`src/rtl/imm_field_packer.sv`:
```
// imm_field_packer
//
// Encodes a 64-bit two's-complement immediate into a 26-bit instruction
// field for one of four formats. It flags values that do not fit the format
// and holds up to two encoded words in a small in-order buffer.
//
// Ports:
//   clk        - sole clock, rising edge
//   reset_n    - asynchronous active-low reset
//   in_valid   - producer offers a word
//   in_ready   - buffer can take a word this cycle (registered state only)
//   in_imm     - 64-bit immediate to encode
//   in_fmt     - 00 ALU-imm, 01 DT-address, 10 branch, 11 cond-branch
//   out_valid  - head word present
//   out_ready  - consumer takes the head word
//   out_field  - packed 26-bit field of the head word
//   out_fmt    - format of the head word
//   out_err    - head word was not representable in its format
//   err_clr    - synchronous clear of err_cnt (wins over an increment)
//   err_cnt    - saturating count of accepted words with a range error

module imm_field_packer #(
    parameter int CNT_W = 8
) (
    input  logic             clk,
    input  logic             reset_n,
    input  logic             in_valid,
    output logic             in_ready,
    input  logic [63:0]      in_imm,
    input  logic [1:0]       in_fmt,
    output logic             out_valid,
    input  logic             out_ready,
    output logic [25:0]      out_field,
    output logic [1:0]       out_fmt,
    output logic             out_err,
    input  logic             err_clr,
    output logic [CNT_W-1:0] err_cnt
);

    typedef enum logic [1:0] {
        EMPTY = 2'd0,
        ONE   = 2'd1,
        FULL  = 2'd2
    } buf_state_t;

    buf_state_t state;
    buf_state_t state_next;

    // Slot 0 is always the oldest word; slot 1 is only meaningful in FULL.
    logic [25:0] slot0_field;
    logic [1:0]  slot0_fmt;
    logic        slot0_err;
    logic [25:0] slot1_field;
    logic [1:0]  slot1_fmt;
    logic        slot1_err;

    logic [25:0] pack_field;
    logic        pack_err;
    logic        push;
    logic        pop;

    // Handshakes depend only on the registered state, so in_ready has no
    // path from out_ready.
    assign in_ready  = (state != FULL);
    assign out_valid = (state != EMPTY);
    assign push      = in_valid && in_ready;
    assign pop       = out_valid && out_ready;

    assign out_field = slot0_field;
    assign out_fmt   = slot0_fmt;
    assign out_err   = slot0_err;

    // Bitwise packing of the incoming word. A signed range check is the same
    // as requiring every bit above the field to match the field's top bit.
    // Out-of-range words are still packed (truncated) and only flagged.
    always_comb begin
        pack_field = '0;
        pack_err   = 1'b0;
        unique case (in_fmt)
            2'b00: begin
                pack_field[21:10] = in_imm[11:0];
                pack_err          = |in_imm[63:12];
            end
            2'b01: begin
                pack_field[20:12] = in_imm[8:0];
                pack_err          = !((&in_imm[63:8]) || !(|in_imm[63:8]));
            end
            2'b10: begin
                pack_field[25:0] = in_imm[25:0];
                pack_err         = !((&in_imm[63:25]) || !(|in_imm[63:25]));
            end
            default: begin
                pack_field[23:5] = in_imm[20:2];
                pack_err         = (|in_imm[1:0]) ||
                                   !((&in_imm[63:20]) || !(|in_imm[63:20]));
            end
        endcase
    end

    // Buffer occupancy transitions. FULL never sees a push because in_ready
    // is low there.
    always_comb begin
        state_next = state;
        unique case (state)
            EMPTY: begin
                if (push) state_next = ONE;
            end
            ONE: begin
                if (push && !pop)      state_next = FULL;
                else if (!push && pop) state_next = EMPTY;
            end
            FULL: begin
                if (pop) state_next = ONE;
            end
            default: state_next = EMPTY;
        endcase
    end

    always_ff @(posedge clk or negedge reset_n) begin
        if (!reset_n) state <= EMPTY;
        else          state <= state_next;
    end

    // Word storage. A new word goes to slot 0 whenever slot 0 is (or is
    // becoming) free, otherwise behind it in slot 1. Popping from FULL
    // shifts slot 1 forward so the head always sits in slot 0.
    always_ff @(posedge clk or negedge reset_n) begin
        if (!reset_n) begin
            slot0_field <= '0;
            slot0_fmt   <= '0;
            slot0_err   <= 1'b0;
            slot1_field <= '0;
            slot1_fmt   <= '0;
            slot1_err   <= 1'b0;
        end else begin
            unique case (state)
                EMPTY: begin
                    if (push) begin
                        slot0_field <= pack_field;
                        slot0_fmt   <= in_fmt;
                        slot0_err   <= pack_err;
                    end
                end
                ONE: begin
                    if (push && pop) begin
                        slot0_field <= pack_field;
                        slot0_fmt   <= in_fmt;
                        slot0_err   <= pack_err;
                    end else if (push) begin
                        slot1_field <= pack_field;
                        slot1_fmt   <= in_fmt;
                        slot1_err   <= pack_err;
                    end
                end
                FULL: begin
                    if (pop) begin
                        slot0_field <= slot1_field;
                        slot0_fmt   <= slot1_fmt;
                        slot0_err   <= slot1_err;
                    end
                end
                default: ;
            endcase
        end
    end

    // Saturating error counter; a clear in the same cycle beats an increment.
    always_ff @(posedge clk or negedge reset_n) begin
        if (!reset_n) begin
            err_cnt <= '0;
        end else if (err_clr) begin
            err_cnt <= '0;
        end else if (push && pack_err && (err_cnt != {CNT_W{1'b1}})) begin
            err_cnt <= err_cnt + 1'b1;
        end
    end

endmodule

```
`config.mk`:
```
export PLATFORM = ihp-sg13g2
export DESIGN_NAME = imm_field_packer
export DESIGN_NICKNAME = d
export VERILOG_FILES = /design/src/rtl/imm_field_packer.sv
export SDC_FILE = /design/constraint.sdc
export NUM_CORES = 1
export LEC_CHECK = 0
export BUFFER_PORTS_ARGS = -buffer_cell sg13g2_buf_2
export CORE_ASPECT_RATIO = 1.2
export CORE_MARGIN = 20
export CORE_UTILIZATION = 49
export DETAILED_ROUTE_END_ITERATION = 7
export PLACE_DENSITY_LB_ADDON = 0.12
export SYNTH_ARGS = -nofsm -noshare
export SYNTH_HDL_FRONTEND = slang
export SYNTH_SLANG_ARGS = --single-unit
```
`constraint.sdc`:
```
create_clock -name clk -period 1.2 [get_ports clk]
set_input_delay 0 -clock clk [delete_from_list [all_inputs] [get_ports clk]]
set_output_delay 0 -clock clk [all_outputs]
set_load 0.01 [all_outputs]
```
==> reports/qor.json, run 1 <==
{
  "sta": {
    "worst_slew_margin_rel": 0.882,
    "post-route-period-util": 0.920,
    "final_setup_violation_count": 0,
    "worst-slew-pin-transition_ps": 297,
    "final_hold_fails": 0,
    "fin_crit_ps": 1100,
    "grt_setup_unrepaired": "true",
    "drv_fanout": 1,
    "final.setup_skew_ps": 3.80,
    "finalMaxSlewViolations": 0,
    "achievable-frequency_mhz": 906
  },
  "floorplan": {
    "design.portCount": 110,
    "die_area_um2": 25400,
    "initial_core_util": 0.515,
    "fp.coreArea_um2": 13500,
    "fp.dieW_um": 149,
    "floorplan.die.height_um": 171,
    "floorplan.rows": 33,
    "tapcell.inserted": 0
  },
  "placement": {
    "dp.cells": 580,
    "placement.io_buffers": 109,
    "place_congestion": 0.644,
    "place.detailed.hpwl_mm": 13.4
  },
  "logic_synthesis": {
    "synthCells": 420,
    "yosys.area_share.simple": 0.227,
    "main_combinational_cell_family_by_area_after_synthesis": "simple AND/OR/NAND/NOR gates",
    "synth-compound-area-share": 0.134,
    "synth-xor-area-share": 0,
    "yosys-top-cells-area": "sg13g2_dfrbpq_1 (48%), sg13g2_nand2_1 (7.1%), sg13g2_mux2_1 (7.0%)",
    "post_synth_instance_area_um2": 6960,
    "synth_largest_type_area_fraction": 0.478,
    "synth_seq_area_share": 0.478,
    "mappedNetlistNets": 491,
    "synth_top_cells_by_count": "sg13g2_dfrbpq_1 (68), sg13g2_nand2_1 (68), sg13g2_o21ai_1 (54), sg13g2_a21oi_1 (33), sg13g2_mux2_1 (27)",
    "ys_ff_latch": 68,
    "dominantRegCellSynth": "sg13g2_dfrbpq_1",
    "synth.area.mux_share": 0.122,
    "synth_area_per_cell_um2": 16.6,
    "synth.largest_area_cell": "sg13g2_dfrbpq_1",
    "synth-warning-count": 1,
    "synth_cell_types": 30
  },
  "power": {
    "p_total_mw": 7.05,
    "seqPwrFrac": 0.578,
    "switching_share": 0.210,
    "vdd.ir_drop.worst_v": 0.0115,
    "p_leak_nw": 335,
    "combPwrFrac": 0.182,
    "switching_power_mw": 1.48,
    "power.clock.fraction": 0.241,
    "power.density_cell_area_nw_per_um2": 770,
    "internal_power_mw": 5.57
  },
  "finish": {
    "area_delta_synth_final_pct": 31.6,
    "design.final.nets": 686,
    "instances_no_fill": 625,
    "final_layout_size_suffix_gt1_frac": 0.259,
    "antenna_cells": 0
  },
  "drt": {
    "detail_route.first_pass.iterations": 5,
    "post-route-drc-count": 0,
    "detailedRoute.firstIterationViolations": 198,
    "routed-via-count": 3818,
    "drt-total-wl_mm": 16.6,
    "drtAntennaViolNets": 0,
    "post_drt_via_cell_ratio": 6.11,
    "wire_per_inst_um": 26.6
  },
  "clock_network": {
    "worst_skew_pair.late_latency_ps": 330,
    "cts_tree": "built",
    "clock_sink_count": 68,
    "clkSlewWorstSetupHoldPaths_ps": 30,
    "clockRootBuffer": "sg13g2_buf_4",
    "h_tree_level_count": 4,
    "ctsLongestPathBuffers": 2,
    "cts_made_buffers": 17
  },
  "min_path": {
    "min_delay_path_depth": 4,
    "worst_hold_path_type": "input port to register"
  },
  "global_route": {
    "via_count_of_the_first_global_routing_pass": 3925,
    "grt_max_degree": 17,
    "grt.total_usage": 0.0918,
    "grt_antenna_before_repair": 0,
    "globalRoute.totalOverflow": 0,
    "grt_pass1_wl_mm": 26.0
  },
  "setup_path": {
    "cp-end-kind": "register",
    "worst_r2r_path_depth": 8,
    "start_kind": "register",
    "required_ps": 1420,
    "worst-path-max-fanout": 5,
    "worst_path_arrival_time_ps": 1320,
    "worst-setup-path-type": "register to register"
  },
  "outcome": {
    "run_status": "complete, but fails checks",
    "violations": "max-fanout violations"
  },
  "run": {
    "maxCapViolations": 0
  }
}
## state kept, by name, indices dropped and copies added (netlist names)
name         count
out_field       26
slot1_field     26
err_cnt          8
out_fmt          2
slot1_fmt        2
state            2
out_err          1
slot1_err        1
## power by group through the flow
stage | Sequential (mW) | Combinational, mW | Clock, mW
6_report | 4.07 | 1.28 | 1.70
5_1_grt | 4.12 | 1.43 | 1.83
4_1_cts | 4.07 | 1.29 | 1.73
3_5_place_dp | 4.10 | 1.25 | 0
3_3_place_gp | 4.08 | 1.23 | 0
2_1_floorplan | 4.12 | 0.599 | 0
## final timing paths
path,slack (ps),start,end
setup / recovery,100,err_cnt[1]$_DFFE_PN0P_,err_cnt[3]$_DFFE_PN0P_
hold / removal,20,in_imm[19],slot1_field[22]$_DFFE_PN0P_
setup reg to reg,100,err_cnt[1]$_DFFE_PN0P_,err_cnt[3]$_DFFE_PN0P_
hold reg to reg,280,out_field[24]$_DFFE_PN0P_,out_field[24]$_DFFE_PN0P_
max in group asynchronous,530,reset_n,slot1_field[20]$_DFFE_PN0P_
min in group asynchronous,290,reset_n,err_cnt[0]$_DFFE_PN0P_
## timing repair
action,in CTS,in global routing
pin swaps,0,1
endpoints found under the hold margin,23,1
resized for setup,2,9
setup buffers,0,3
cloned,0,0
hold buffers,12,1
endpoints found under the setup margin,7,29
## cells in the final DEF (no fill, tap or decap)
cell type / Yosys / layout
sg13g2_mux2_1: 27 / 27
sg13g2_o21ai_1: 54 / 54
sg13g2_a21o_1: 4 / 4
sg13g2_dfrbpq_1: 68 / 68
sg13g2_nand2_2: 1 / 3
sg13g2_nor4_2: 1 / 1
sg13g2_and2_2: 0 / 1
sg13g2_nor2b_1: 5 / 5
sg13g2_inv_1: 9 / 19
sg13g2_nor3_1: 6 / 6
sg13g2_nand2_1: 68 / 66
sg13g2_dlygate4sd3_1: 0 / 13
sg13g2_nand4_1: 16 / 16
sg13g2_nand2b_1: 10 / 10
sg13g2_inv_2: 0 / 2
sg13g2_buf_4: 0 / 4
sg13g2_buf_2: 2 / 121
sg13g2_and2_1: 17 / 16
sg13g2_and3_1: 3 / 3
sg13g2_or3_2: 2 / 2
sg13g2_mux2_2: 1 / 1
sg13g2_nand3_1: 7 / 7
sg13g2_nor4_1: 17 / 17
sg13g2_buf_1: 24 / 60
sg13g2_a21oi_1: 33 / 30
sg13g2_buf_8: 1 / 22
sg13g2_nor2_1: 24 / 24
sg13g2_or3_1: 1 / 1
sg13g2_and4_1: 1 / 1
sg13g2_a22oi_1: 2 / 2
sg13g2_a221oi_1: 3 / 3
sg13g2_mux4_1: 9 / 9
sg13g2_or2_1: 2 / 2
sg13g2_a21oi_2: 2 / 5
## cell type report
cell class / count / area (um2)
clock buffers: 17 / 392
clock inverters: 12 / 65.3
fillers: 668 / 4370
inverters: 9 / 52.6
multi-input cells: 316 / 3390
flip-flops and latches: 68 / 3330
repair buffers: 203 / 1930
## critical path, stage by stage, from the launching register on
cell             delay, ps
sg13g2_dfrbpq_1        180
sg13g2_and2_1           90
sg13g2_and3_1          100
sg13g2_and2_2          100
sg13g2_nand3_1          50
sg13g2_buf_4           100
sg13g2_nand4_1         110
sg13g2_a21oi_1         100
sg13g2_mux2_1          170
## cells by family after synthesis
logic type,Yosys count
AND/OR/NAND/NOR,181
AO/OA/AOI/OAI,98
flip-flops,68
multiplexers,37
buffers and inverters,36
## stage by stage
| stage | hold slack (ps) | setup TNS (ps) | cell area (um2) | utilization | setup WS (ps) |
|---|---|---|---|---|---|
| 6_report | 16.1 | 0 | 9160 | 0.677 | 96.4 |
| 2_1_floorplan | 82.6 | 0 | 6960 | - | 23.2 |
| 4_1_cts | 4.04 | 0 | 9090 | 0.672 | 20.5 |
| 3_5_place_dp | 200 | -1770 | 8430 | 0.623 | -236 |
| 3_3_place_gp | 184 | -1240 | 8420 | 0.622 | -146 |
| 5_1_grt | 9.00 | -6.02 | 9160 | 0.677 | -3.93 |
## per-layer routing
metal   wire length, um  up-vias  track usage
Metal1                -     1968            -
Metal2             8180     1726        0.224
Metal3             7820      122        0.150
Metal4              630        2      0.00165
Metal5                6        -            0
(Power assumes the default switching activity.)
==> run 2: changes to the inputs <==
Settings changed: CORE_UTILIZATION 49 to 58.
Clock period 1.2 ns to 1.4 ns, I/O delays scaled along.
==> run 2 against run 1 <==
The run still ends with max-fanout violations unresolved; first-iteration DRC count grew 12%; setup slack improved by 36 ps; clock skew up 2.0 ps; final cell count decreased by 5.3%; sequential cell count is the same; clock power fell by 16%; combinational power down 20%.
==> reports/qor.json, run 2 (synthesis results as in run 1) <==
{
  "outcome": {
    "run_status": "complete, but fails checks",
    "violations": "max-fanout violations"
  },
  "sta": {
    "achievable-frequency_mhz": 789,
    "fin_crit_ps": 1270,
    "final_hold_fails": 0,
    "drv_fanout": 1,
    "final.setup_skew_ps": 5.78,
    "worst-slew-pin-transition_ps": 295,
    "grt_setup_unrepaired": "false",
    "post-route-period-util": 0.906,
    "final_setup_violation_count": 0,
    "finalMaxSlewViolations": 0,
    "worst_slew_margin_rel": 0.882
  },
  "clock_network": {
    "cts_setup_buffers": 0,
    "h_tree_level_count": 4,
    "clock_sink_count": 68,
    "clockRootBuffer": "sg13g2_buf_4",
    "clkSlewWorstSetupHoldPaths_ps": 40,
    "worst_skew_pair.late_latency_ps": 330,
    "cts_tree": "built",
    "ctsLongestPathBuffers": 2,
    "cts_made_buffers": 17
  },
  "setup_path": {
    "cp_cell_sequence": "dlygate4sd3_1 -> buf_2 -> nand2_1 -> nor4_2 -> and4_1 -> a221oi_1 -> a21oi_2 -> a21oi_1 -> mux2_1",
    "worst_path_largest_cell_delay_ps": 340,
    "required_ps": 1610,
    "worst-path-max-fanout": 7,
    "crit_slowest_cell": "sg13g2_dlygate4sd3_1",
    "start_kind": "input port",
    "path_delay_family": "buffers and inverters",
    "path_buf_inv": 2,
    "worst_path_arrival_time_ps": 1480,
    "worst-setup-path-type": "input port to register",
    "cp-end-kind": "register"
  },
  "floorplan": {
    "fp.coreArea_um2": 11700,
    "die_area_um2": 22400,
    "tapcell.inserted": 0,
    "fp.dieW_um": 140,
    "initial_core_util": 0.595,
    "floorplan.die.height_um": 160,
    "design.portCount": 110,
    "floorplan.rows": 31
  },
  "drt": {
    "detail_route.first_pass.iterations": 5,
    "post-route-drc-count": 0,
    "drtAntennaViolNets": 0,
    "wire_per_inst_um": 26.4,
    "detailedRoute.firstIterationViolations": 221,
    "post_drt_via_cell_ratio": 6.26,
    "routed-via-count": 3707,
    "drt-total-wl_mm": 15.6
  },
  "run": {
    "maxCapViolations": 0
  },
  "finish": {
    "fraction_of_the_core_area_covered_by_cells_at_the_end_of_the_flow": 0.751,
    "commonest_non_fill_non_tap_cells_in_the_layout": "sg13g2_buf_2 (111), sg13g2_nand2_1 (68), sg13g2_dfrbpq_1 (68)",
    "instances_no_fill": 592,
    "layout_commonest_cell": "sg13g2_buf_2",
    "final_layout_size_suffix_gt1_frac": 0.233,
    "area_delta_synth_final_pct": 26.1,
    "antenna_cells": 0,
    "design.final.nets": 653
  },
  "global_route": {
    "grt_max_degree": 17,
    "grt.total_usage": 0.0965,
    "grt_antenna_before_repair": 0,
    "globalRoute.totalOverflow": 0,
    "grt_pass1_wl_mm": 24.4,
    "via_count_of_the_first_global_routing_pass": 3718
  },
  "min_path": {
    "worst_hold_path_type": "input port to register"
  },
  "placement": {
    "placement.io_buffers": 109,
    "place_congestion": 0.596,
    "dp.cells": 549,
    "place.detailed.hpwl_mm": 12.8
  },
  "power": {
    "power.density_cell_area_nw_per_um2": 678,
    "vdd.ir_drop.worst_v": 0.00858,
    "p_leak_nw": 243
  }
}
## run 2: cell types whose count changed in the layout (fill, tap and decap cells not counted), sizes merged
cell         change
buf             -34
dlygate4sd3      +1
## run 2: final cells by class
cell class	instances	area (um2)
multi-input cells	316	3380
flip-flops and latches	68	3330
fillers	520	2920
repair buffers	170	1560
clock buffers	17	392
clock inverters	12	65.3
inverters	9	50.8
## run 2: layer usage
layer,global-route usage,vias to the layer above,wire length (um)
Metal1,-,1900,-
Metal2,0.254,1679,8310
Metal3,0.142,128,6600
Metal4,0.00330,0,744
Metal5,0,-,0
## run 2: worst paths after layout
kind,from,to,slack [ps],cells after the start
max,in_imm[24],err_cnt[0]$_DFFE_PN0P_,130,9
min reg2reg,out_field[11]$_DFFE_PN0P_,out_field[11]$_DFFE_PN0P_,280,2
min in group asynchronous,reset_n,out_field[1]$_DFFE_PN0P_,250,2
max in group asynchronous,reset_n,slot1_field[19]$_DFFE_PN0P_,660,4
min,in_imm[23],slot1_field[23]$_DFFE_PN0P_,20,4
max reg2reg,err_cnt[0]$_DFFE_PN0P_,err_cnt[3]$_DFFE_PN0P_,170,7
## run 2: timing repair
item | CTS | global route
endpoints found under the setup margin | 0 | 6
hold buffers | 14 | 0
endpoints found under the hold margin | 19 | 0
resized for setup | 0 | 3
## run 2: where the power goes
| part | total (mW) | switching [mW] | internal [mW] |
|---|---|---|---|
| Sequential | 3.50 | 0.170 | 3.33 |
| Combinational | 1.02 | 0.518 | 0.504 |
| Clock | 1.43 | 0.548 | 0.885 |
| Total | 5.95 | 1.24 | 4.72 |
## run 2: per-stage QoR
step / setup WS, ps / setup TNS (ps) / power [mW] / cell area (um2) / hold slack, ps
detailed placement: -19.5 / -37.2 / 4.52 / 8080 / 188
global route: 49.0 / 0 / 6.19 / 8780 / 29.7
floorplan: 223 / 0 / 4.04 / 6960 / 82.6
CTS: 38.7 / 0 / 5.98 / 8770 / 3.87
finish: 132 / 0 / 5.95 / 8780 / 15.2
global placement: 29.2 / 0 / 4.48 / 8080 / 177
## run 2: tightest hold or removal path, stage by stage
cell and delay, ps:
sg13g2_buf_2 70, sg13g2_nand2_1 40, sg13g2_a21oi_1 80, sg13g2_mux2_1 110
